File: config.mk
export PLATFORM = ihp-sg13g2
export DESIGN_NAME = fetch_unit_flat
export DESIGN_NICKNAME = d
export VERILOG_FILES = /design/src/rtl/fetch_unit_if.sv /design/src/rtl/fetch_unit.sv /design/src/flat_wrapper.sv
export SDC_FILE = /design/constraint.sdc
export NUM_CORES = 1
export LEC_CHECK = 0
export ABC_AREA = 0
export BUFFER_PORTS_ARGS = -buffer_cell sg13g2_buf_2
export CAP_MARGIN = 20
export CORE_MARGIN = 25
export CORE_UTILIZATION = 28
export DETAILED_ROUTE_END_ITERATION = 6
export PLACE_DENSITY_LB_ADDON = 0.15
export SLEW_MARGIN = 25
export SYNTH_ARGS = -nofsm -noshare
export SYNTH_HDL_FRONTEND = slang
export SYNTH_SLANG_ARGS = --single-unit
File: constraint.sdc
create_clock -name clk -period 1.45 [get_ports clk]
set_input_delay 0.0725 -clock clk [delete_from_list [all_inputs] [get_ports clk]]
set_output_delay 0.0725 -clock clk [all_outputs]
set_load 0.02 [all_outputs]
File: src/rtl/fetch_unit_if.sv
// fetch_unit_if: instruction-memory request/response bus between fetch and memory.
interface fetch_unit_if #(parameter int ADDR = 32);
  logic            req_valid;
  logic            req_ready;
  logic [ADDR-1:0] req_addr;
  logic            rsp_valid;
  logic [63:0]     rsp_data;
  modport master(output req_valid, req_addr, input req_ready, rsp_valid, rsp_data);
  modport slave(input req_valid, req_addr, output req_ready, rsp_valid, rsp_data);
endinterface

File: src/rtl/fetch_unit.sv
// fetch_unit: 2-wide fetch with credit-limited in-order imem requests and stale-response dropping.
module fetch_unit #(
  parameter int              ADDR            = 32,
  parameter logic [ADDR-1:0] RESET_PC        = '0,
  parameter int              MAX_OUTSTANDING = 2,
  parameter int              INST_WIDTH      = 32,
  parameter int              BP_GHR_BITS     = 8,
  parameter int              IF_BATCH_SIZE   = 2
) (
  input  logic                     clk,
  input  logic                     rst_n,
  input  logic                     redirect_valid,
  input  logic [ADDR-1:0]          redirect_pc,
  fetch_unit_if.master             imem,
  output logic [ADDR-1:0]          bp_pc,
  input  logic                     bp_taken_0,
  input  logic                     bp_taken_1,
  input  logic [ADDR-1:0]          bp_target,
  input  logic [BP_GHR_BITS-1:0]   bp_hist,
  input  logic                     stall_in,
  output logic [IF_BATCH_SIZE-1:0] out_valid,
  output logic [INST_WIDTH-1:0]    out_inst_0,
  output logic [INST_WIDTH-1:0]    out_inst_1,
  output logic [ADDR-1:0]          out_pc_0,
  output logic [ADDR-1:0]          out_pc_1,
  output logic                     out_pred_taken_0,
  output logic                     out_pred_taken_1,
  output logic [ADDR-1:0]          out_pred_target_0,
  output logic [ADDR-1:0]          out_pred_target_1,
  output logic [BP_GHR_BITS-1:0]   out_pred_hist_0,
  output logic [BP_GHR_BITS-1:0]   out_pred_hist_1
);
  localparam int CW = $clog2(MAX_OUTSTANDING) + 1;
  localparam int IW = (MAX_OUTSTANDING > 1) ? $clog2(MAX_OUTSTANDING) : 1;
  typedef struct packed {
    logic [ADDR-1:0]        pc;
    logic                   t0;
    logic                   t1;
    logic [ADDR-1:0]        tgt;
    logic [BP_GHR_BITS-1:0] hist;
  } meta_t;
  meta_t       meta_q [MAX_OUTSTANDING];
  logic [63:0] data_q [MAX_OUTSTANDING];
  logic [ADDR-1:0] pc;
  logic [IW-1:0]   wp, fp, rp;
  logic [CW-1:0]   nl, nq, drop;
  logic            up, fire, pop, drop_rsp, fill, taken, has, two;
  meta_t           hd;
  logic [63:0]     hd_d;
  function automatic logic [IW-1:0] inc(input logic [IW-1:0] p);
    return (p == IW'(MAX_OUTSTANDING - 1)) ? '0 : p + IW'(1);
  endfunction
  assign hd       = meta_q[rp];
  assign hd_d     = data_q[rp];
  assign has      = nq != '0;
  assign two      = has && !hd.pc[2] && !hd.t0;
  assign pop      = |out_valid && !stall_in;
  assign drop_rsp = imem.rsp_valid && drop != '0;
  assign fill     = imem.rsp_valid && drop == '0 && nl != '0;
  assign taken    = bp_taken_0 || (!pc[2] && bp_taken_1);
  // A pop this cycle frees a queue slot, which keeps a 1-cycle memory streaming.
  assign imem.req_valid = up && !redirect_valid && (nl + drop + nq - CW'(pop) < CW'(MAX_OUTSTANDING));
  assign imem.req_addr  = up ? {pc[ADDR-1:3], 3'b0} : '0;
  assign bp_pc          = up ? pc : '0;
  assign fire           = imem.req_valid && imem.req_ready;
  always_comb begin
    out_valid         = (has && !redirect_valid) ? {two, 1'b1} : '0;
    out_inst_0        = has ? (hd.pc[2] ? hd_d[63:32] : hd_d[31:0]) : '0;
    out_inst_1        = two ? hd_d[63:32] : '0;
    out_pc_0          = has ? hd.pc : '0;
    out_pc_1          = two ? hd.pc + ADDR'(4) : '0;
    out_pred_taken_0  = has && hd.t0;
    out_pred_taken_1  = two && hd.t1;
    out_pred_target_0 = out_pred_taken_0 ? hd.tgt : '0;
    out_pred_target_1 = out_pred_taken_1 ? hd.tgt : '0;
    out_pred_hist_0   = has ? hd.hist : '0;
    out_pred_hist_1   = has ? hd.hist : '0;
  end
  always_ff @(posedge clk) begin
    if (fire) meta_q[wp] <= '{pc: pc, t0: bp_taken_0, t1: bp_taken_1, tgt: bp_target, hist: bp_hist};
    if (fill) data_q[fp] <= imem.rsp_data;
  end
  always_ff @(posedge clk or negedge rst_n) begin
    if (!rst_n) begin
      pc   <= RESET_PC;
      up   <= 1'b0;
      wp   <= '0;
      fp   <= '0;
      rp   <= '0;
      nl   <= '0;
      nq   <= '0;
      drop <= '0;
    end else begin
      up <= 1'b1;
      if (redirect_valid) begin
        pc   <= redirect_pc;
        wp   <= '0;
        fp   <= '0;
        rp   <= '0;
        nl   <= '0;
        nq   <= '0;
        drop <= nl + drop - CW'(drop_rsp || fill);
      end else begin
        if (fire) pc <= taken ? bp_target : {pc[ADDR-1:3], 3'b0} + ADDR'(8);
        if (fire) wp <= inc(wp);
        if (fill) fp <= inc(fp);
        if (pop) rp <= inc(rp);
        nl   <= nl + CW'(fire) - CW'(fill);
        nq   <= nq + CW'(fill) - CW'(pop);
        drop <= drop - CW'(drop_rsp);
      end
    end
  end
endmodule

File: src/flat_wrapper.sv
// flat-port wrapper written by rule: the top's interface ports become plain ports
module fetch_unit_flat 
#(
  parameter int              ADDR            = 32,
  parameter logic [ADDR-1:0] RESET_PC        = '0,
  parameter int              MAX_OUTSTANDING = 2,
  parameter int              INST_WIDTH      = 32,
  parameter int              BP_GHR_BITS     = 8,
  parameter int              IF_BATCH_SIZE   = 2
)
  (clk, rst_n, redirect_valid, redirect_pc, bp_pc, bp_taken_0, bp_taken_1, bp_target, bp_hist, stall_in, out_valid, out_inst_0, out_inst_1, out_pc_0, out_pc_1, out_pred_taken_0, out_pred_taken_1, out_pred_target_0, out_pred_target_1, out_pred_hist_0, out_pred_hist_1, imem_req_valid, imem_req_addr, imem_req_ready, imem_rsp_valid, imem_rsp_data);
  fetch_unit_if #(.ADDR(ADDR)) imem_i ();
  input  logic clk;
  input  logic rst_n;
  input  logic redirect_valid;
  input  logic [ADDR-1:0] redirect_pc;
  output logic [ADDR-1:0] bp_pc;
  input  logic bp_taken_0;
  input  logic bp_taken_1;
  input  logic [ADDR-1:0] bp_target;
  input  logic [BP_GHR_BITS-1:0] bp_hist;
  input  logic stall_in;
  output logic [IF_BATCH_SIZE-1:0] out_valid;
  output logic [INST_WIDTH-1:0] out_inst_0;
  output logic [INST_WIDTH-1:0] out_inst_1;
  output logic [ADDR-1:0] out_pc_0;
  output logic [ADDR-1:0] out_pc_1;
  output logic out_pred_taken_0;
  output logic out_pred_taken_1;
  output logic [ADDR-1:0] out_pred_target_0;
  output logic [ADDR-1:0] out_pred_target_1;
  output logic [BP_GHR_BITS-1:0] out_pred_hist_0;
  output logic [BP_GHR_BITS-1:0] out_pred_hist_1;
  output wire logic [$bits(imem_i.req_valid)-1:0] imem_req_valid;
  output wire logic [$bits(imem_i.req_addr)-1:0] imem_req_addr;
  input wire logic [$bits(imem_i.req_ready)-1:0] imem_req_ready;
  input wire logic [$bits(imem_i.rsp_valid)-1:0] imem_rsp_valid;
  input wire logic [$bits(imem_i.rsp_data)-1:0] imem_rsp_data;
  assign imem_req_valid = imem_i.req_valid;
  assign imem_req_addr = imem_i.req_addr;
  assign imem_i.req_ready = imem_req_ready;
  assign imem_i.rsp_valid = imem_rsp_valid;
  assign imem_i.rsp_data = imem_rsp_data;
  fetch_unit #(.ADDR(ADDR), .RESET_PC(RESET_PC), .MAX_OUTSTANDING(MAX_OUTSTANDING), .INST_WIDTH(INST_WIDTH), .BP_GHR_BITS(BP_GHR_BITS), .IF_BATCH_SIZE(IF_BATCH_SIZE)) u_core (.clk(clk), .rst_n(rst_n), .redirect_valid(redirect_valid), .redirect_pc(redirect_pc), .imem(imem_i), .bp_pc(bp_pc), .bp_taken_0(bp_taken_0), .bp_taken_1(bp_taken_1), .bp_target(bp_target), .bp_hist(bp_hist), .stall_in(stall_in), .out_valid(out_valid), .out_inst_0(out_inst_0), .out_inst_1(out_inst_1), .out_pc_0(out_pc_0), .out_pc_1(out_pc_1), .out_pred_taken_0(out_pred_taken_0), .out_pred_taken_1(out_pred_taken_1), .out_pred_target_0(out_pred_target_0), .out_pred_target_1(out_pred_target_1), .out_pred_hist_0(out_pred_hist_0), .out_pred_hist_1(out_pred_hist_1));
endmodule
File: ihp-sg13g2_excerpts/config.mk
# Some lines of ihp-sg13g2/config.mk
# A value set with ?= is a default, which the design's own settings replace.
export DONT_USE_CELLS += \
sg13g2_lgcp_1 \
sg13g2_sighold \
sg13g2_slgcp_1 \
sg13g2_dfrbp_2
export IO_PLACER_V ?= Metal2
export IO_PLACER_H ?= Metal3
export MIN_ROUTING_LAYER    ?= Metal2
export MAX_ROUTING_LAYER    ?= Metal5
File: ihp-sg13g2_excerpts/tech.lef
# Some lines of ihp-sg13g2/lef/sg13g2_tech.lef
LAYER Metal1
  TYPE ROUTING ;
  DIRECTION HORIZONTAL ;
  PITCH 0.42 ;
  WIDTH 0.16 ;
END Metal1
LAYER Metal2
  TYPE ROUTING ;
  DIRECTION VERTICAL ;
  PITCH 0.48 ;
  WIDTH 0.20 ;
END Metal2
LAYER Metal3
  TYPE ROUTING ;
  DIRECTION HORIZONTAL ;
  PITCH 0.42 ;
  WIDTH 0.20 ;
END Metal3
LAYER Metal4
  TYPE ROUTING ;
  DIRECTION VERTICAL ;
  PITCH 0.48 ;
  WIDTH 0.20 ;
END Metal4
LAYER Metal5
  TYPE ROUTING ;
  DIRECTION HORIZONTAL ;
  PITCH 0.42 ;
  WIDTH 0.20 ;
END Metal5
# Some lines of ihp-sg13g2/lef/sg13g2_stdcell.lef
SITE CoreSite
  CLASS CORE ;
  SIZE 0.48 BY 3.78 ;
END CoreSite
File: ihp-sg13g2_excerpts/setRC.tcl
# Some lines of ihp-sg13g2/setRC.tcl
# Resistance in kohm and capacitance in pF, per um of wire. Final timing uses extracted values instead.
set_layer_rc -layer Metal2 -resistance 2.53519E-03 -capacitance 1.69121E-04
set_layer_rc -layer Metal3 -resistance 1.54329E-03 -capacitance 1.82832E-04
set_layer_rc -layer Metal4 -resistance 6.31424E-04 -capacitance 1.66454E-04
set_layer_rc -layer Metal5 -resistance 6.84051E-04 -capacitance 8.57431E-05
set_wire_rc -signal -resistance 2.07259E-03 -capacitance 1.73072E-04
set_wire_rc -clock -resistance 2.48603E-03 -capacitance 1.44812E-04
File: ihp-sg13g2_excerpts/cells.lib
/* Parts of the Liberty data used for synthesis and timing (excerpt, values as in the source). It
   holds, for a selection of cell families, the type with the most total area after synthesis of the
   first run. Some cells of the worst setup path after synthesis of the first run are included.
   Delay tables are given for some arcs of that path. Everything else is left out. */
/* ihp-sg13g2/lib/sg13g2_stdcell_typ_1p20V_25C.lib */
library (sg13g2_stdcell_typ_1p20V_25C) {
  delay_model : table_lookup;
  capacitive_load_unit (1,pf);
  leakage_power_unit : "1pW";
  time_unit : "1ns";
  voltage_unit : "1V";
  nom_temperature : 25;
  nom_voltage : 1.2;
  operating_conditions (sg13g2_stdcell_typ_1p20V_25C) {
    process : 1;
    temperature : 25;
    voltage : 1.2;
  }
  lu_table_template (TIMING_DELAY_7x7ds1) {
    variable_1 : input_net_transition;
    variable_2 : total_output_net_capacitance;
  }
  cell (sg13g2_a21oi_1) {
    area : 9.072;
    cell_leakage_power : 114.477;
    pin (Y) {
      direction : "output";
      function : "!((A1*A2)+B1)";
    }
    pin (A1) {
      direction : "input";
      capacitance : 0.00301392;
    }
    pin (A2) {
      direction : "input";
      capacitance : 0.00304949;
    }
    pin (B1) {
      direction : "input";
      capacitance : 0.00287829;
    }
  }
  cell (sg13g2_and3_1) {
    area : 12.7008;
    pin (X) {
      direction : "output";
      function : "(A*B*C)";
      timing () {
        related_pin : "C";
        timing_sense : positive_unate;
        timing_type : combinational;
        cell_rise (TIMING_DELAY_7x7ds1) {
          index_1 ("0.0186, 0.0966, 0.174, 0.3294, 0.6408, 1.263, 2.5074");
          index_2 ("0.001, 0.0234, 0.039, 0.0648, 0.108, 0.18, 0.3");
          values ( \
            "0.102966, 0.178324, 0.22243, 0.294124, 0.413739, 0.612853, 0.944214", \
            "0.132, 0.208011, 0.252019, 0.323793, 0.443281, 0.642261, 0.973695", \
            "0.152779, 0.230248, 0.274508, 0.346346, 0.466001, 0.665074, 0.997022", \
            "0.18448, 0.264937, 0.309197, 0.381143, 0.500783, 0.699853, 1.03113", \
            "0.230182, 0.31692, 0.361601, 0.433694, 0.553215, 0.752401, 1.08406", \
            "0.288852, 0.39, 0.4359, 0.508476, 0.62829, 0.827051, 1.15799", \
            "0.366046, 0.489932, 0.541633, 0.617824, 0.73948, 0.938305, 1.27002" \
          );
        }
      }
    }
    pin (A) {
      direction : "input";
      capacitance : 0.00253572;
    }
    pin (B) {
      direction : "input";
      capacitance : 0.00251441;
    }
    pin (C) {
      direction : "input";
      capacitance : 0.00252248;
    }
  }
  cell (sg13g2_buf_2) {
    area : 9.072;
    pin (X) {
      direction : "output";
      function : "A";
      timing () {
        related_pin : "A";
        timing_sense : positive_unate;
        timing_type : combinational;
        cell_fall (TIMING_DELAY_7x7ds1) {
          index_1 ("0.0186, 0.0966, 0.174, 0.3294, 0.6408, 1.263, 2.5074");
          index_2 ("0.001, 0.0468, 0.078, 0.1296, 0.216, 0.36, 0.6");
          values ( \
            "0.0610477, 0.122568, 0.157706, 0.215185, 0.311077, 0.470558, 0.736255", \
            "0.0973287, 0.160149, 0.195372, 0.252816, 0.348678, 0.508213, 0.773823", \
            "0.121182, 0.185907, 0.221283, 0.278717, 0.374545, 0.533945, 0.799671", \
            "0.154834, 0.224317, 0.259635, 0.317004, 0.4127, 0.572011, 0.837483", \
            "0.200369, 0.278554, 0.314848, 0.371552, 0.466412, 0.625818, 0.890958", \
            "0.25536, 0.348347, 0.386094, 0.442896, 0.537948, 0.696205, 0.961124", \
            "0.323575, 0.436744, 0.478766, 0.539276, 0.635419, 0.794093, 1.05872" \
          );
        }
      }
    }
    pin (A) {
      direction : "input";
      capacitance : 0.00261926;
    }
  }
  cell (sg13g2_dfrbpq_1) {
    area : 48.9888;
    cell_leakage_power : 510.516;
    pin (Q) {
      direction : "output";
      function : "IQ";
      timing () {
        related_pin : "CLK";
        timing_sense : non_unate;
        timing_type : rising_edge;
        cell_rise (TIMING_DELAY_7x7ds1) {
          index_1 ("0.0186, 0.0966, 0.174, 0.3294, 0.6408, 1.263, 2.5074");
          index_2 ("0.001, 0.0234, 0.039, 0.0648, 0.108, 0.18, 0.3");
          values ( \
            "0.156312, 0.221556, 0.264872, 0.336742, 0.456284, 0.655461, 0.98727", \
            "0.193883, 0.259702, 0.303134, 0.374646, 0.494267, 0.693571, 1.02603", \
            "0.219552, 0.28525, 0.328671, 0.400172, 0.519756, 0.718981, 1.05283", \
            "0.258003, 0.323679, 0.367198, 0.438686, 0.558207, 0.75734, 1.0894", \
            "0.313349, 0.378983, 0.422406, 0.494019, 0.613563, 0.812697, 1.14462", \
            "0.389671, 0.455303, 0.498808, 0.570266, 0.689911, 0.889149, 1.22102", \
            "0.492522, 0.55849, 0.601935, 0.673454, 0.793027, 0.992345, 1.32417" \
          );
        }
      }
    }
    pin (CLK) {
      direction : "input";
      capacitance : 0.00276968;
    }
    pin (D) {
      direction : "input";
      capacitance : 0.00141962;
    }
    pin (RESET_B) {
      direction : "input";
      capacitance : 0.00508666;
    }
    ff (IQ,IQN) {
      clear : "RESET_B'";
      clocked_on : "CLK";
      next_state : "D";
    }
  }
  cell (sg13g2_mux2_1) {
    area : 18.144;
    cell_leakage_power : 246.339;
    pin (X) {
      direction : "output";
      function : "(!S*A0)+(S*A1)";
    }
    pin (A0) {
      direction : "input";
      capacitance : 0.00278055;
    }
    pin (A1) {
      direction : "input";
      capacitance : 0.00288461;
    }
    pin (S) {
      direction : "input";
      capacitance : 0.00505031;
    }
  }
  cell (sg13g2_nor2b_1) {
    area : 9.072;
    cell_leakage_power : 130.258;
    pin (Y) {
      direction : "output";
      function : "!(A+!B_N)";
    }
    pin (A) {
      direction : "input";
      capacitance : 0.00292348;
    }
    pin (B_N) {
      direction : "input";
      capacitance : 0.00226593;
    }
  }
}
== Cells and area after synthesis of the first run, for the excerpt's cell types ==
Cells by type
  dfrbpq_1: count 318, area of all instances 15578.4 um^2
  mux2_1: count 357, area of all instances 6477.4 um^2
  a21oi_1: count 165, area of all instances 1496.9 um^2
  nor2b_1: count 140, area of all instances 1270.1 um^2
  buf_2: count 43, area of all instances 390.1 um^2
  and3_1: count 6, area of all instances 76.2 um^2
  types not in the excerpt (28): count 717, area of all instances 6507.3 um^2
  total: count 1746, area of all instances 31796.5 um^2

== Cell delays on the worst setup path before layout of the first run ==
OpenSTA, ideal clock, no wires.
Launch
  path type: register to register
  clock arrival at the launching flip-flop: 0.0000 ns
Arcs
  dfrbpq_1: timing arc CLK -> Q, transitions rise -> rise, input transition 0.0000 ns, fanout 1, output load 0.0087 pF, cell delay 0.1698 ns, arrival at the output 0.1698 ns
  buf_8: timing arc A -> X, transitions rise -> rise, input transition 0.0467 ns, fanout 10, output load 0.0296 pF, cell delay 0.0808 ns, arrival at the output 0.2505 ns
  nand4_1: timing arc D -> Y, transitions rise -> fall, input transition 0.0294 ns, fanout 1, output load 0.0026 pF, cell delay 0.0991 ns, arrival at the output 0.3496 ns
  buf_2: timing arc A -> X, transitions fall -> fall, input transition 0.0696 ns, fanout 5, output load 0.0138 pF, cell delay 0.1022 ns, arrival at the output 0.4518 ns
  or4_1: timing arc A -> X, transitions fall -> fall, input transition 0.0357 ns, fanout 1, output load 0.0036 pF, cell delay 0.2019 ns, arrival at the output 0.6537 ns
  buf_4: timing arc A -> X, transitions fall -> fall, input transition 0.0445 ns, fanout 5, output load 0.0205 pF, cell delay 0.0884 ns, arrival at the output 0.7422 ns
  nor4_2: timing arc B -> Y, transitions fall -> rise, input transition 0.0314 ns, fanout 3, output load 0.0109 pF, cell delay 0.1699 ns, arrival at the output 0.9121 ns
  and3_1: timing arc C -> X, transitions rise -> rise, input transition 0.1613 ns, fanout 1, output load 0.0027 pF, cell delay 0.1551 ns, arrival at the output 1.0672 ns
  buf_2: timing arc A -> X, transitions rise -> rise, input transition 0.0328 ns, fanout 3, output load 0.0109 pF, cell delay 0.0781 ns, arrival at the output 1.1453 ns
  and2_1: timing arc B -> X, transitions rise -> rise, input transition 0.0347 ns, fanout 1, output load 0.0029 pF, cell delay 0.0832 ns, arrival at the output 1.2284 ns
  a221oi_1: timing arc B1 -> Y, transitions rise -> fall, input transition 0.0286 ns, fanout 1, output load 0.0033 pF, cell delay 0.0596 ns, arrival at the output 1.2880 ns
  o21ai_1: timing arc A1 -> Y, transitions fall -> rise, input transition 0.0698 ns, fanout 1, output load 0.0014 pF, cell delay 0.0885 ns, arrival at the output 1.3764 ns
End of the path
  arrival time: 1.3764 ns
  data required time: 1.3222 ns
  slack: -0.0542 ns

==> results of run 1 <==
## area by class of cell
| cell class | count | area (um^2) |
|---|---|---|
| fillers | 6936 | 68300 |
| flip-flops and latches | 318 | 15600 |
| multi-input cells | 1190 | 14100 |
| repair buffers | 873 | 9560 |
| clock buffers | 49 | 2220 |
| tie cells | 280 | 2030 |
| inverters | 23 | 127 |
| clock inverters | 1 | 7.26 |
## cells in the final DEF, fill, tap and decap left out, drive strengths merged, types with 24 or more instances in the layout
| cell type | n |
|---|---|
| buf | 792 |
| mux2 | 357 |
| dfrbpq | 318 |
| tiehi | 277 |
| a21oi | 165 |
| nor2 | 149 |
| nor2b | 140 |
| dlygate4sd3 | 130 |
| nand2 | 87 |
| nand2b | 58 |
| o21ai | 51 |
| and2 | 49 |
| a22oi | 24 |
| inv | 24 |
## logic make-up (layout without fill, tap and decap cells)
| logic type | count (synthesis) | count (layout) | share of synthesized area |
|---|---|---|---|
| compound gates | 260 | 260 | 0.0785 |
| xor+xnor | 17 | 17 | 0.00776 |
| buf+inv | 236 | 946 | 0.0711 |
| flops | 318 | 318 | 0.490 |
| mux | 357 | 357 | 0.204 |
| other cells | 2 | 280 | 0.000457 |
| simple gates | 556 | 556 | 0.148 |
## per-layer routing
layer | part of all wire | global-route usage
Metal2 | 0.48 | 0.162
Metal3 | 0.51 | 0.140
Metal4 | 0.011 | 0.00118
Metal5 | 0 | 0
## through the flow
step | setup TNS, ns | utilization | instance area [um^2]
after floorplan | -4.37 | - | 33900
after global placement | -14.31 | 0.345 | 38700
after detailed placement | -15.26 | 0.345 | 38700
after CTS | -53.05 | 0.387 | 43300
after global routing | -76.64 | 0.390 | 43600
final | -16.54 | 0.390 | 43600
## worst min-delay path, stage by stage
cell,delay (ns)
buf_2,0.08
a22oi_1,0.08
o21ai_1,0.04
## path summary, 6_finish.rpt
kind                                       from              endpoint  slack, ns
max                                   u_core.rp          out_pc_1[28]      -0.23
min                             redirect_pc[18]         u_core.pc[18]       0.05
max reg2reg                        u_core.nq[0]  u_core.meta_q[0][35]      -0.12
min reg2reg                u_core.meta_q[0][60]  u_core.meta_q[0][60]       0.31
max in group asynchronous                 rst_n          u_core.pc[6]       0.89
min in group asynchronous                 rst_n         u_core.pc[26]       0.06
## what timing repair did
| item | CTS | global route |
|---|---|---|
| gates resized for setup | 57 | 51 |
| endpoints found under the hold margin | 237 | 0 |
| hold buffers | 130 | 0 |
| setup buffers | 11 | 8 |
| pin swaps | 6 | 18 |
| gates cloned | 0 | 0 |
| setup endpoints to repair | 403 | 471 |
## sequential cells by signal, indices dropped and copies added, names as in the netlist
name and cells:
u_core.data_q 128, u_core.drop 2, u_core.fp 1, u_core.meta_q 148, u_core.nl 2, u_core.nq 2
u_core.pc 32, u_core.rp 1, u_core.up 1, u_core.wp 1
## where the power goes
group | switching [W] | internal (W) | total, W
sequential | 0.000954 | 0.0151 | 0.0161
combinational | 0.00254 | 0.00330 | 0.00584
clock | 0.00273 | 0.00492 | 0.00766
==> reports/qor.yml, run 1 <==
timing:
  finalHoldViolCount: 0
  tightestPinTransition_ns: 0.273
  slew_headroom: 0.891
  skew_ns: 0.00853
  holdWs_ns: 0.0543
  drv_fanout: 0
  rsz0062_at_grt: "true"
  max_freq_ghz: 0.596
  setup_slack_ns: -0.229
  finalSetupViolCount: 238
  min_period_ns: 1.68
  slew_viol_final: 0
  finalCritPeriodShare: 1.16
setup_path:
  crit_required_ns: 1.38
  worst_ep_arrival_time_ns: 1.61
  crit_path_max_fanout: 6
  path_depth: 9
  cp.buffers_inverters: 2
  critPathSlowestCell: "dfrbpq_2"
  max_stage_delay_ns: 0.21
  worstPathCellList: "nand3b_1 -> a22oi_1 -> and3_1 -> nand3_1 -> nor3_2 -> buf_8 -> a221oi_1 -> nor2_1 -> buf_2"
  worstSetupPathType: "flip-flop to output port"
  crit_path_start_kind: "flip-flop"
  crit_family: "simple AND/OR/NAND/NOR gates"
  reg2reg_depth: 9
  endpoint_kind: "output port"
clocking:
  path_clk_slew_ns: 0.02
  clkSinkCount: 318
  tritoncts: "built"
  cts.path.max_buffers: 3
  clock_latency_ns: 0.28
  numCtsBuffers: 49
  root_buffer: "buf_16"
  htree_num_levels: 3
layout:
  finalNetCount: 2879
  drive_gt1_frac: 0.239
  fin_cells: 2734
  area_growth_pct: 37.1
  n_antenna_cell: 0
flow_run:
  maxCapViolations: 0
power:
  power_density_nw_per_um2: 678
  leakage_nw: 4590
  power_w: 0.0296
  ir_drop_mv: 10.8
placement:
  port_buffers: 417
  place_ws_ns: -0.129
  dp.cells: 2542
  dpl.hpwl_um: 72500
  gp_congestion: 0.594
outcome:
  status: "finished with violations"
  violations: "negative setup slack"
die:
  coreArea_um2: 112000
  start_util: 0.284
  io_pins: 421
  fp.dieH_um: 387
  rows: 88
  die-area_um2: 150000
  die_w_um: 387
  tap-cell-count: 0
worst_hold_path:
  hold_path_class: "primary input to flip-flop"
  hold_depth: 3
global_route:
  first_global_vias: 16200
  grt_max_degree: 9
  grt_usage: 0.0754
  grt_pass1_wl_um: 127000
  antenna_found_initial: 0
  grt.overflow.total: 0
yosys:
  syn_avg_cell_area_um2: 18.2
  yosys_warnings: 1
  yosys_most_used_dff: "dfrbpq_1"
  yosysMostFrequentCell: "mux2_1"
  ys_ff_latch: 318
  synth_top_area_cell: "dfrbpq_1"
  netlist.area_leader.share: 0.490
  yosys-top-cells-area: "dfrbpq_1 49%, mux2_1 20%, a21oi_1 4.7%"
  yosysSeqAreaShare: 0.490
  yosys-top-cells-count: "357 x mux2_1, 318 x dfrbpq_1, 165 x a21oi_1"
  syn-instance-count: 1746
  syn_area_um2: 31800
  yosysUniqueCellTypes: 34
routing:
  wl_um: 88500
  first_pass_iters: 5
  drt-initial-drc-count: 587
  drc: 0
  routed_via_density: 5.36
  vias: 14700
  wl_per_cell_um: 32.4
  dr_wl_metal4_um: 1010
  route.metal3.wl_um: 44700
  wirelength_metal2_um: 42800
  drtAntennaViolNets: 0
No activity file was read; power rests on OpenSTA's default activity.
==> run 2: changes to the inputs <==
--- a/config.mk
+++ b/config.mk
@@ -11,8 +11,10 @@
 export CORE_MARGIN = 25
 export CORE_UTILIZATION = 28
 export DETAILED_ROUTE_END_ITERATION = 6
+export MAX_ROUTING_LAYER = Metal4
 export PLACE_DENSITY_LB_ADDON = 0.15
-export SLEW_MARGIN = 25
+export SKIP_LAST_GASP = 1
+export SLEW_MARGIN = 20
 export SYNTH_ARGS = -nofsm -noshare
 export SYNTH_HDL_FRONTEND = slang
 export SYNTH_SLANG_ARGS = --single-unit
==> run 2 against run 1 <==
Net effect: the run still ends with negative setup slack unresolved; via count rose by 1.1%; fmax fell by 1.4%; combinational power rose by 11%; final cell count rose by 1.4%; clock skew fell by 0.0011 ns; cell area rose by 8.5%; critical path type unchanged.
==> reports/qor.yml, run 2 (synthesis gave the netlist of run 1 again) <==
outcome:
  status: "finished with violations"
  violations: "negative setup slack"
clocking:
  clkSinkCount: 318  # unchanged
  cts.path.max_buffers: 3  # unchanged
  tritoncts: "built"
  htree_num_levels: 3  # unchanged
  clock_latency_ns: 0.28  # about the same
  numCtsBuffers: 49  # unchanged
  path_clk_slew_ns: 0.02  # about the same
  root_buffer: "buf_16"
layout:
  final_core_util: 0.423  # +0.0332
  multiInputGateArea_um2: 14500  # +3.2%
  reg.largest.list: "u_core.meta_q (148), u_core.data_q (128), u_core.pc (32)"
  n_antenna_cell: 0  # unchanged
  drive_gt1_frac: 0.286  # +0.0470
  finalNetCount: 2916  # +1.3%
  ff_latch_area_um2: 15600  # about the same
  area_growth_pct: 48.8
  top_register: "u_core.meta_q"
  final_cell_mix: "414 x buf_2, 352 x mux2_1, 313 x dfrbpq_1"
  layout_commonest_cell: "buf_2"
  fillers: 6656  # -4.0%
  largest_reg_flops: 148  # unchanged
routing:
  vias: 14800  # +1.1%
  wl_per_cell_um: 32.5  # +0.28%
  routed_via_density: 5.35  # -0.22%
  drc: 0  # unchanged
  drtAntennaViolNets: 0  # unchanged
  first_pass_iters: 5  # unchanged
  wl_um: 90000  # +1.6%
  drt-initial-drc-count: 505  # -14%
power:
  leakage_nw: 4480  # -2.5%
  power_density_nw_per_um2: 639  # -5.9%
  power_w: 0.0302  # +2.2%
  ir_drop_mv: 14.6  # +35%
timing:
  finalCritPeriodShare: 1.17  # +0.0163
  skew_ns: 0.00744  # -0.00108 ns
  max_freq_ghz: 0.587  # -1.4%
  rsz0062_at_grt: "true"
  finalHoldViolCount: 0  # unchanged
  drv_fanout: 0  # unchanged
  tightestPinTransition_ns: 0.300  # +0.0269 ns
  setup_slack_ns: -0.252  # -0.0237 ns
  slew_viol_final: 0  # unchanged
  finalSetupViolCount: 292  # +23%
  fin_setup_tns_ns: -29.69  # -13.15 ns
  min_period_ns: 1.70  # +0.0237 ns
  slew_headroom: 0.881  # -0.0107
die:
  coreArea_um2: 112000  # unchanged
  io_pins: 421  # unchanged
  die-area_um2: 150000  # unchanged
  die_w_um: 387  # unchanged
  fp.dieH_um: 387  # unchanged
  rows: 88  # unchanged
  start_util: 0.284  # unchanged
  tap-cell-count: 0  # unchanged
placement:
  place_ws_ns: -0.129  # unchanged
  gp_congestion: 0.745  # +25%
  port_buffers: 417  # unchanged
  dpl.hpwl_um: 72500  # unchanged
setup_path:
  critPathSlowestCell: "dfrbpq_2"
  crit_family: "simple AND/OR/NAND/NOR gates"
  crit_required_ns: 1.38  # about the same
  max_stage_delay_ns: 0.22  # about the same
  cp.buffers_inverters: 2  # unchanged
  worstSetupPathType: "flip-flop to output port"
  crit_path_start_kind: "flip-flop"
  endpoint_kind: "output port"
  crit_path_max_fanout: 6  # unchanged
  worst_ep_arrival_time_ns: 1.63  # +0.02 ns
  worstPathCellList: "nand3b_1 -> a22oi_1 -> and3_1 -> nand3_1 -> nor3_2 -> buf_8 -> a221oi_1 -> nor2_1 -> buf_2"
global_route:
  grt_usage: 0.104  # +0.0286
  grt_pass1_wl_um: 127000  # about the same
  grt.overflow.total: 0  # unchanged
  grt_max_degree: 9  # unchanged
  antenna_found_initial: 0  # unchanged
  first_global_vias: 16300  # +0.83%
worst_hold_path:
  hold_path_class: "primary input to asynchronous set/reset pin"
flow_run:
  maxCapViolations: 0  # unchanged
-- run 2: cell count changes in the layout (fill, tap and decap cells not counted), sizes merged --
cell / previous run / this run
buf: 792 / 829
-- run 2: path summary, 6_finish.rpt --
check,from,depth (start not counted),slack [ns],end
setup / recovery,u_core.rp,9,-0.25,out_pc_1[28]
hold reg to reg,u_core.meta_q[0][60],1,0.31,u_core.meta_q[0][60]
hold / removal,rst_n,1,0.06,u_core.pc[26]
max in group asynchronous,rst_n,3,0.91,u_core.pc[6]
min in group clk,redirect_pc[17],4,0.06,u_core.pc[17]
setup reg to reg,u_core.nq[0],12,-0.13,u_core.pc[14]
-- run 2: report_power, final --
group          switching [W]  total [W]  internal (W)
registers           0.000968     0.0161        0.0151
logic                0.00271    0.00647       0.00376
clock network        0.00272    0.00765       0.00492
total                0.00641     0.0302        0.0238
-- run 2: metrics by stage --
step,instances,hold WS [ns],instance area [um^2]
final,2771,0.0622,47300
after global routing,2771,0.00734,47300
after CTS,2733,0.00619,43200
after detailed placement,2542,0.267,38700
after global placement,2542,0.270,38700
after floorplan,2024,0.170,33900
-- run 2: cell type report --
type | instances | share of cell area
inverter | 23 | 0.00284
clock buffer | 49 | 0.0470
multi-input combinational | 1190 | 0.307
clock inverter | 1 | 0.000153
sequential | 318 | 0.329
tie | 280 | 0.0429
timing repair buffer | 910 | 0.271
-- run 2: per-layer routing --
layer	up-vias	wire length [um]	track usage
Metal2	6750	43900	0.162
Metal4	0	1120	0.00160
Metal3	154	45000	0.140
Metal5	-	0	-
Metal1	7925	-	-
-- run 2: repair_timing --
action / CTS / global route
resized for setup: 35 / 404
setup buffers: 11 / 47
hold buffers: 130 / 0
endpoints found under the hold margin: 237 / 0
endpoints found under the setup margin: 403 / 475
pin swaps: 6 / 69
==> run 3: changes to the inputs <==
--- a/config.mk
+++ b/config.mk
@@ -8,6 +8,8 @@
 export ABC_AREA = 0
 export BUFFER_PORTS_ARGS = -buffer_cell sg13g2_buf_2
 export CAP_MARGIN = 20
+export CELL_PAD_IN_SITES_DETAIL_PLACEMENT = 1
+export CELL_PAD_IN_SITES_GLOBAL_PLACEMENT = 1
 export CORE_MARGIN = 25
 export CORE_UTILIZATION = 28
 export DETAILED_ROUTE_END_ITERATION = 6
==> run 3 against run 2 <==
Net effect: the flow still finishes with violations (negative setup slack); sequential power about the same; fmax increased by 0.38%; final cell count increased by 0.58%; power increased by 3.3%; die area unchanged; critical path type unchanged; largest cell class is now buffers; largest power group unchanged.
==> reports/qor.yml, run 3 (synthesis gave the netlist of run 1 again) <==
clocking:
  clock_latency_ns: 0.28  # about the same
  path_clk_slew_ns: 0.03  # about the same
  clkSinkCount: 318  # unchanged
  cts.path.max_buffers: 3  # unchanged
  numCtsBuffers: 49  # unchanged
  root_buffer: "buf_16"
  htree_num_levels: 3  # unchanged
  tritoncts: "built"
timing:
  drv_fanout: 0  # unchanged
  setup_slack_ns: -0.246  # +0.00637 ns
  skew_ns: 0.00784  # +0.000394 ns
  tightestPinTransition_ns: 0.335  # +0.0358 ns
  min_period_ns: 1.70  # -0.00637 ns
  finalCritPeriodShare: 1.17  # -0.00440
  rsz0062_at_grt: "true"
  finalSetupViolCount: 334  # +14%
  finalHoldViolCount: 0  # unchanged
  slew_headroom: 0.866  # -0.0143
  max_freq_ghz: 0.590  # +0.38%
  holdWs_ns: 0.0408  # -0.0215 ns
  fin_setup_tns_ns: -21.62  # +8.07 ns
  slew_viol_final: 0  # unchanged
layout:
  final_core_util: 0.458  # +0.0351
  finalNetCount: 2932  # +0.55%
  drive_gt1_frac: 0.366  # +0.0802
  largest_reg_flops: 148  # unchanged
  final_cell_mix: "352 x mux2_1, 314 x dfrbpq_1, 313 x buf_2"
  top_register: "u_core.meta_q"
  area_growth_pct: 61.2
  layout_commonest_cell: "mux2_1"
  n_antenna_cell: 0  # unchanged
  fillers: 7150  # +7.4%
  reg.largest.list: "u_core.meta_q (148), u_core.data_q (128), u_core.pc (32)"
  fin_area_um2: 51300  # +8.3%
power:
  leakage_nw: 4120  # -8.0%
  power_w: 0.0312  # +3.3%
  power_density_nw_per_um2: 609  # -4.6%
  ir_drop_mv: 9.09  # -38%
routing:
  drc: 0  # unchanged
  vias: 15000  # +0.86%
  dr_wl_metal4_um: 780  # -30%
  wl_per_cell_um: 34.9  # +7.4%
  route.metal3.wl_um: 45300  # +0.71%
  first_pass_iters: 4  # -1
  drt-initial-drc-count: 549  # +8.7%
  drtAntennaViolNets: 0  # unchanged
  wirelength_metal2_um: 51100  # +16%
  routed_via_density: 5.37  # +0.28%
  wl_um: 97200  # +8.0%
global_route:
  grt_max_degree: 9  # unchanged
  grt_pass1_wl_um: 138000  # +7.9%
  first_global_vias: 17000  # +4.3%
  grt_usage: 0.112  # +0.00818
  antenna_found_initial: 0  # unchanged
  grt.overflow.total: 0  # unchanged
placement:
  port_buffers: 417  # unchanged
  gp_congestion: 0.737  # -1.1%
  placed_cell_area_um2: 38600  # -0.27%
  dpl.hpwl_um: 76100  # +5.0%
worst_hold_path:
  min_from: "stall_in"
  hold_path_class: "primary input to flip-flop"
outcome:
  status: "finished with violations"
  violations: "negative setup slack"
die:
  die-area_um2: 150000  # unchanged
  tap-cell-count: 0  # unchanged
  fp.dieH_um: 387  # unchanged
  rows: 88  # unchanged
  start_util: 0.284  # unchanged
  coreArea_um2: 112000  # unchanged
  io_pins: 421  # unchanged
  die_w_um: 387  # unchanged
setup_path:
  crit_required_ns: 1.38  # about the same
  worst_ep_arrival_time_ns: 1.62  # about the same
  crit_path_start_kind: "flip-flop"
  crit_path_max_fanout: 7  # +1
  worstSetupPathType: "flip-flop to output port"
  endpoint_kind: "output port"
  worstReg2RegStart: "u_core.nq[0]"
  startpoint: "u_core.rp"
flow_run:
  maxCapViolations: 0  # unchanged
-- run 3: per-layer routing --
layer	GRT usage	part of all wire	up-vias
Metal3	0.142	0.47	103
Metal2	0.187	0.53	6901
Metal1	-	-	7953
Metal4	0.000393	0.0080	0
Metal5	-	0	-
-- run 3: final cells by class --
class	count	area, um^2	area share
Clock buffer	49	2220	0.0434
Clock inverter	1	7.26	0.000142
Inverter	23	152	0.00297
Multi-Input combinational cell	1190	15300	0.299
Sequential cell	318	15600	0.304
Tie cell	280	2030	0.0396
Timing Repair Buffer	926	15900	0.311
-- run 3: through the flow --
| stage | worst slack [ns] | std cells |
|---|---|---|
| finish | -0.246 | 2787 |
| global route | -0.412 | 2787 |
| CTS | -0.316 | 2751 |
| detailed placement | -0.152 | 2524 |
| global placement | -0.132 | 2524 |
| floorplan | -0.0471 | 2024 |
-- run 3: power breakdown --
part,internal (W),switching (W)
Sequential,0.0151,0.000993
Clock,0.00492,0.00277
Combinational,0.00433,0.00307
-- run 3: path summary, 6_finish.rpt --
kind,endpoint,slack (ns),cells past startpoint
max reg2reg,u_core.pc[25],-0.08,12
min in group asynchronous,u_core.pc[6],0.07,1
min reg2reg,u_core.meta_q[0][51],0.31,1
min,u_core.nq[1],0.04,3
max,out_pc_1[28],-0.25,11
max in group asynchronous,u_core.fp,0.97,2
-- run 3: critical path: stages, from the launching register on --
cell	delay, ns
dfrbpq_2	0.21
buf_8	0.10
buf_2	0.11
buf_4	0.12
and2_1	0.10
a22oi_1	0.11
nor3_2	0.14
buf_8	0.11
a221oi_1	0.08
nor2_1	0.08
buf_2	0.11
buf_8	0.08
-- run 3: what timing repair did --
item / CTS / global route
pin swaps: 85 / 97
hold endpoints to repair: 235 / 0
setup buffers: 52 / 46
hold buffers: 130 / 0
setup endpoints to repair: 398 / 428
resized for setup: 588 / 270
